File: src/rtl/regfile_param.sv
// regfile_param: parametrised register file with optional write bypass, busy scoreboard and hardware clear sequencer
module regfile_param #(
    parameter int XLEN   = 64,
    parameter int NREGS  = 32,
    parameter int AW     = $clog2(NREGS),
    parameter int BYPASS = 1
) (
    input  logic            clk,
    input  logic            rst,
    input  logic [AW-1:0]   rs1,
    input  logic [AW-1:0]   rs2,
    input  logic [AW-1:0]   rd,
    input  logic [XLEN-1:0] write_data,
    input  logic            reg_write,
    input  logic            issue_valid,
    input  logic [AW-1:0]   issue_rd,
    output logic [XLEN-1:0] read_data1,
    output logic [XLEN-1:0] read_data2,
    output logic            rs1_busy,
    output logic            rs2_busy,
    output logic            ready
);
    typedef enum logic {CLEAR, RUN} state_t;
    state_t                state, state_nxt;
    logic                  ready_nxt;
    logic [AW-1:0]         clr_idx;
    logic [NREGS-1:0]      busy;
    logic [XLEN-1:0]       regs [NREGS];
    logic                  run, clr_last, wr_en, iss_en;
    assign run      = state == RUN;
    assign clr_last = clr_idx == AW'(NREGS - 1);
    assign wr_en    = reg_write && rd != '0;
    assign iss_en   = issue_valid && issue_rd != '0;
    always_comb begin
        state_nxt = state;
        ready_nxt = ready;
        if (state == CLEAR && clr_last) begin
            state_nxt = RUN;
            ready_nxt = 1'b1;
        end
    end
    always_ff @(posedge clk) begin
        if (rst) begin
            state   <= CLEAR;
            ready   <= 1'b0;
            clr_idx <= '0;
            busy    <= '0;
        end else begin
            state <= state_nxt;
            ready <= ready_nxt;
            if (state == CLEAR && !clr_last)
                clr_idx <= clr_idx + 1'b1;
            if (run) begin
                if (wr_en)
                    busy[rd] <= 1'b0;
                if (iss_en)
                    busy[issue_rd] <= 1'b1;
            end
        end
    end
    always_ff @(posedge clk) begin
        if (!rst) begin
            if (state == CLEAR)
                regs[clr_idx] <= '0;
            else if (wr_en)
                regs[rd] <= write_data;
        end
    end
    assign read_data1 = (!run || rs1 == '0) ? '0 :
                        (BYPASS != 0 && reg_write && rd == rs1) ? write_data : regs[rs1];
    assign read_data2 = (!run || rs2 == '0) ? '0 :
                        (BYPASS != 0 && reg_write && rd == rs2) ? write_data : regs[rs2];
    assign rs1_busy   = run && busy[rs1];
    assign rs2_busy   = run && busy[rs2];
endmodule

File: config.mk
export PLATFORM = asap7
export DESIGN_NAME = regfile_param
export DESIGN_NICKNAME = d
export VERILOG_FILES = /design/src/rtl/regfile_param.sv
export SDC_FILE = /design/constraint.sdc
export NUM_CORES = 2
export LEC_CHECK = 0
export ABC_AREA = 1
export BUFFER_PORTS_ARGS = -buffer_cell BUFx3_ASAP7_75t_R
export CORE_AREA = 1 1 72.9 73.1
export CORNER = WC
export DETAILED_ROUTE_END_ITERATION = 10
export DIE_AREA = 0 0 73.9 74.1
export GPL_TIMING_DRIVEN = 1
export HOLD_SLACK_MARGIN = 3.0
export MAX_ROUTING_LAYER = M5
export SKIP_CTS_REPAIR_TIMING = 1
export SYNTH_ARGS = -nofsm -noshare
export SYNTH_HDL_FRONTEND = slang
export SYNTH_SLANG_ARGS = --single-unit
export TNS_END_PERCENT = 10
File: constraint.sdc
# times in ps, capacitances in fF
create_clock -name clk -period 563 [get_ports clk]
set_clock_uncertainty 20 [all_clocks]
set_input_delay 28.15 -clock clk [delete_from_list [all_inputs] [get_ports clk]]
set_output_delay 28.15 -clock clk [all_outputs]
set_load 0.5 [all_outputs]
==> After elaboration in Yosys (flattened, before gate mapping) <==
Memory sizes are Yosys's and may differ from the RTL's.
Index checks and enable logic that the tools add are counted.
{ "word_totals": {"out_inout_bits": 131, "regBits": 38, "n_memories": 1, "mem_bits_rw": 2048} }
{ "mem_list": {"columns": ["name", "words", "width", "rd", "rd_clocked_by_memory_dff", "write_ports", "line", "source"], "rows": [
  ["regs", 32, 64, 2, 0, 1, "28", "logic [XLEN-1:0] regs [NREGS];"]
]} }
{ "classes": {"n_lt_le_gt_ge": 6, "mux": 26, "add_sub_neg": 1, "bitwise_logic": 4, "n_reduce_logical": 19, "eq_ne": 3} }
{ "op_table": {"columns": ["op", "count"], "rows": [
  ["64-bit two-way mux", 5],
  ["32-bit two-way mux", 4],
  ["64-bit OR reduction", 1],
  ["32-bit bitwise AND", 1],
  ["32-bit inverter", 1],
  ["32-bit OR", 1],
  ["5-bit by 6-bit < comparator with 1-bit output, second input constant", 4],
  ["1-bit two-way mux", 12],
  ["1-bit binary-select mux with 5-bit select", 2],
  ["1-bit demux with 5-bit select", 2],
  ["5-bit == test", 2],
  ["5-bit by 1-bit >= comparator with 1-bit output, second input constant", 2],
  ["1-bit logical AND", 10],
  ["5-bit logical NOT", 2],
  ["5-bit nonzero test", 2],
  ["5-bit by 1-bit adder with 5-bit output, second input constant", 1],
  ["5-bit == test, second input constant", 1],
  ["5-bit two-way mux", 1],
  ["1-bit logical NOT", 2],
  ["1-bit logical OR", 2],
  ["1-bit inverter", 1]
]} }

==> Logic depth before layout (Yosys ltp) <==
{ "depth": {"depth_word": 11, "depth_mapped": 14, "mapped_depth_nobuf": 9} }

==> Least setup slack after synthesis <==
OpenSTA, ideal clock, no wires.
{ "synth_path": {"path_kind": "reg-to-reg", "start": "reg state (netlist: run)", "end": "mem regs[4][43]", "setup_slack_ps": 13.1, "n_path_buf": 3, "arrival_time_ps": 500.0, "path_stages_with_launch": 11, "setup_ps": 29.9, "required_ps": 513.1, "cell_sequence": "DFFHQNx1 BUFx3 NOR2x2 INVx3 OAI21x1 NAND2x2 NAND3x1 BUFx2 BUFx2 OAI21x1 OAI21x1"} }
{ "synth_via": {"elab_chain_cells": 5, "elab_cells_between_ends": 10, "cone_classes": "9 x mux; 1 x reduce/logical"} }
{ "synth_rtl": {"columns": ["element", "line", "source"], "rows": [
  ["start: declaration", "24", "state_t state, state_nxt;"],
  ["start signal: assignment", "49", "state <= state_nxt;"],
  ["1-bit two-way mux", "63", "if (state == CLEAR)"],
  ["1-bit two-way mux", "62", "if (!rst) begin"],
  ["1-bit two-way mux (not written as such)", "66", "regs[rd] <= write_data;"],
  ["64-bit OR reduction (no line)", null, null],
  ["64-bit two-way mux (no line) (tied with other cells)", null, null],
  ["end: declaration", "28", null]
]} }
Parallel ways exist; a longest one is shown, timed or not.

==> Worst setup path after layout <==
{ "layout_path": {"start": "reg state (netlist: run)", "end": "out read_data1[47]"} }
{ "layout_via": {"elab_chain_cells": 3} }
{ "layout_rtl": {"columns": ["element", "line", "source"], "rows": [
  ["1-bit logical NOT", "69", "assign read_data1 = (!run || rs1 == '0) ? '0 :"],
  ["1-bit logical OR", "69", null],
  ["64-bit two-way mux", "69", null],
  ["end: declaration", "17", "output logic [XLEN-1:0] read_data1,"]
]} }
No other way between the ends.

==> run metrics <==
Req. time, crit path 515 ps; area leader, netlist DFFHQNx1; gp weighted congestion 0.6843; worst setup path startpoint run$_SDFFE_PP0P_; Worst-Skew Late Latency 169 ps; All-Layer GR Usage 0.2012; CP endpoint kind primary output; max_cap viols 0; 1st-iter DRT viols 2510; crit path max fanout 8; worst-path cell chain BUFx6f, AO21x2, BUFx6f, BUFx12f, BUFx12f, AO21x1, AOI21x1, BUFx3; final antenna-violating net count 0; grt total ovfl 0; Worst Setup EP read_data1[47]; routed length per instance 3.939 um; final core occ 0.4368; pre-CTS setup slack -36.88 ps; Slew HR 0.1009; hold depth 5; failing checks negative setup slack; M3 WL 35400 um; Chip Width 73.90 um; Num CTS Buffers 134; final setup margin -77.97 ps; DRC 0; RSZ-0062 raised after global routing true; worst r2r src run$_SDFFE_PP0P_; largest net degree at the start of global routing 55; final hold vios 0; Mapped Cells 17240; drt total wl 73890 um; TritonRoute pass-1 iters 4; Cell variety after synth 38; Vias 171600; final setup fails 822; fin crit period 641.0 ps; most frequent cells in the layout OAI21x1 (5078), INVx1 (2099), DFFHQNx1 (2085), AO21x1 (1557), NAND2x1 (1272); top sig layer M5; Die Span Y 74.10 um; commonest non-fill, non-tap cell in the layout OAI21x1; CTS tree done; Nets 17950; critical path arrival 593 ps; ratio of cells with drive above 1 in the final layout 0.2066; FF-to-FF End regs[28][35]$_DFFE_PP_; status finished, violations left; Top Ports 219; worst hold path type in2reg; Max VDD drop 2.625 mV; M2 wire length 26090 um; Area Overhead vs Synth 9.481%; final worst path period share 1.138; Yosys warnings 1; synthesized cell area 2059 sq um; global-route wire length before repair 100500 um; Pins Over Slew Limit 0; initial core utilization 0.3989; setup TNS -10927 ps; Max Clock Freq 1560 MHz; Hold Slack 6.602 ps; cell row count 266; via/cell ratio 9.145; overall power 8.292 mW; leakage 30290 nW; n_diodes 0; power per cell area 3678 nW/um^2; max incr delay on CP 97 ps; Syn Area/Cell 0.1194 sq um; flop2flop setup slack -20 ps; clock slew at reported path FFs 21 ps; synthesized flop and latch total 2085; actual slew at the worst max-slew pin 287.7 ps; Critical Setup Path Class reg2out; sequential-to-total area share from yosys stat 0.2952; Worst Reg-to-Reg Cells 12; clk buf depth 4; total core area 5162 sq um; HPWL Detailed 52060 um; CTS sink cnt 2085; post-synth top area share 0.2952; vias in the first global route 138500; M4 wire len 10360 um; Buffers on Ports 218; number of H-tree levels 4; CP Launch Type register; dominant cells by area after synthesis DFFHQNx1 (30%), OAI21x1 (29%), AO21x1 (6.6%); CTS root buffer BUFx16f; syn nets 17330; die area 5476 sq um; CP max-delay cell DFFHQNx1
## cell usage after synthesis (all sizes together)
| cell type | n |
|---|---|
| XNOR2 | 10 |
| NOR3 | 13 |
| AO22 | 33 |
| AOI21 | 1166 |
| OR4 | 2 |
| AOI221 | 16 |
| AND4 | 6 |
| INV | 2131 |
| AO221 | 19 |
| AO21 | 1561 |
| NOR2 | 637 |
| AOI211 | 78 |
| NAND2 | 1318 |
| AND2 | 75 |
| BUF | 1743 |
| AND3 | 79 |
| OR3 | 8 |
| NAND3 | 44 |
| OA21 | 1057 |
| OAI22 | 51 |
| DFFHQN | 2085 |
| AOI22 | 32 |
| OA211 | 2 |
| OAI21 | 5078 |
## state kept, by name, summed over array words and instances (netlist names)
name and flops:
regs 2048, busy 31, clr_idx 5, run 1
## kinds of logic after synthesis
family / after synthesis / synth area share
flops: 2085 / 0.2952
compound gates: 9093 / 0.4900
xor+xnor: 10 / 0.0007788
simple gates: 2182 / 0.09630
buf+inv: 3874 / 0.1177
## power by group
part	internal [mW]	switching (mW)
logic	0.432	0.787
registers	3.46	0.00137
clock network	2.22	1.36
total	6.12	2.14
## stage by stage
stage / cell area (sq um) / instances
final: 2255 / 18760
after global routing: 2255 / 18760
after CTS: 2218 / 18440
after detailed placement: 2144 / 18200
after global placement: 2144 / 18200
after floorplan: 2059 / 17240
## critical path: cells and delay by family (launching register included)
family | cells | cell delay, ps
AO/OA/AOI/OAI | 3 | 119
buffers and inverters | 5 | 184
flip-flops | 1 | 97
## per-layer routing
| metal | global-route usage | vias up |
|---|---|---|
| M1 | - | 58700 |
| M2 | 0.3670 | 97990 |
| M3 | 0.3129 | 13830 |
| M4 | 0.04626 | 1052 |
| M5 | 0.02631 | 0 |
| M6 | - | 0 |
| M7 | - | - |
## layout make-up
type / count / area, sq um
multi-input combinational: 11290 / 1211
clock inverter: 18 / 2.114
sequential: 2085 / 608.0
timing repair buffer: 2224 / 244.7
tap: 800 / 23.33
fill: 25900 / 2907
inverter: 2131 / 94.33
clock buffer: 217 / 71.49
## worst min path at each step
stage	start	endpoint	slack [ps]
after global placement	regs[0][56]$_DFFE_PP_	regs[0][56]$_DFFE_PP_	59
after floorplan	write_data[2]	regs[1][2]$_DFFE_PP_	31
after detailed placement	regs[0][34]$_DFFE_PP_	regs[0][34]$_DFFE_PP_	59
after CTS	issue_rd[0]	busy[21]$_SDFFE_PP0P_	-137
after global routing	write_data[7]	regs[12][7]$_DFFE_PP_	2
final	write_data[43]	regs[11][43]$_DFFE_PP_	7
No activity file was read; power rests on OpenSTA's default activity.
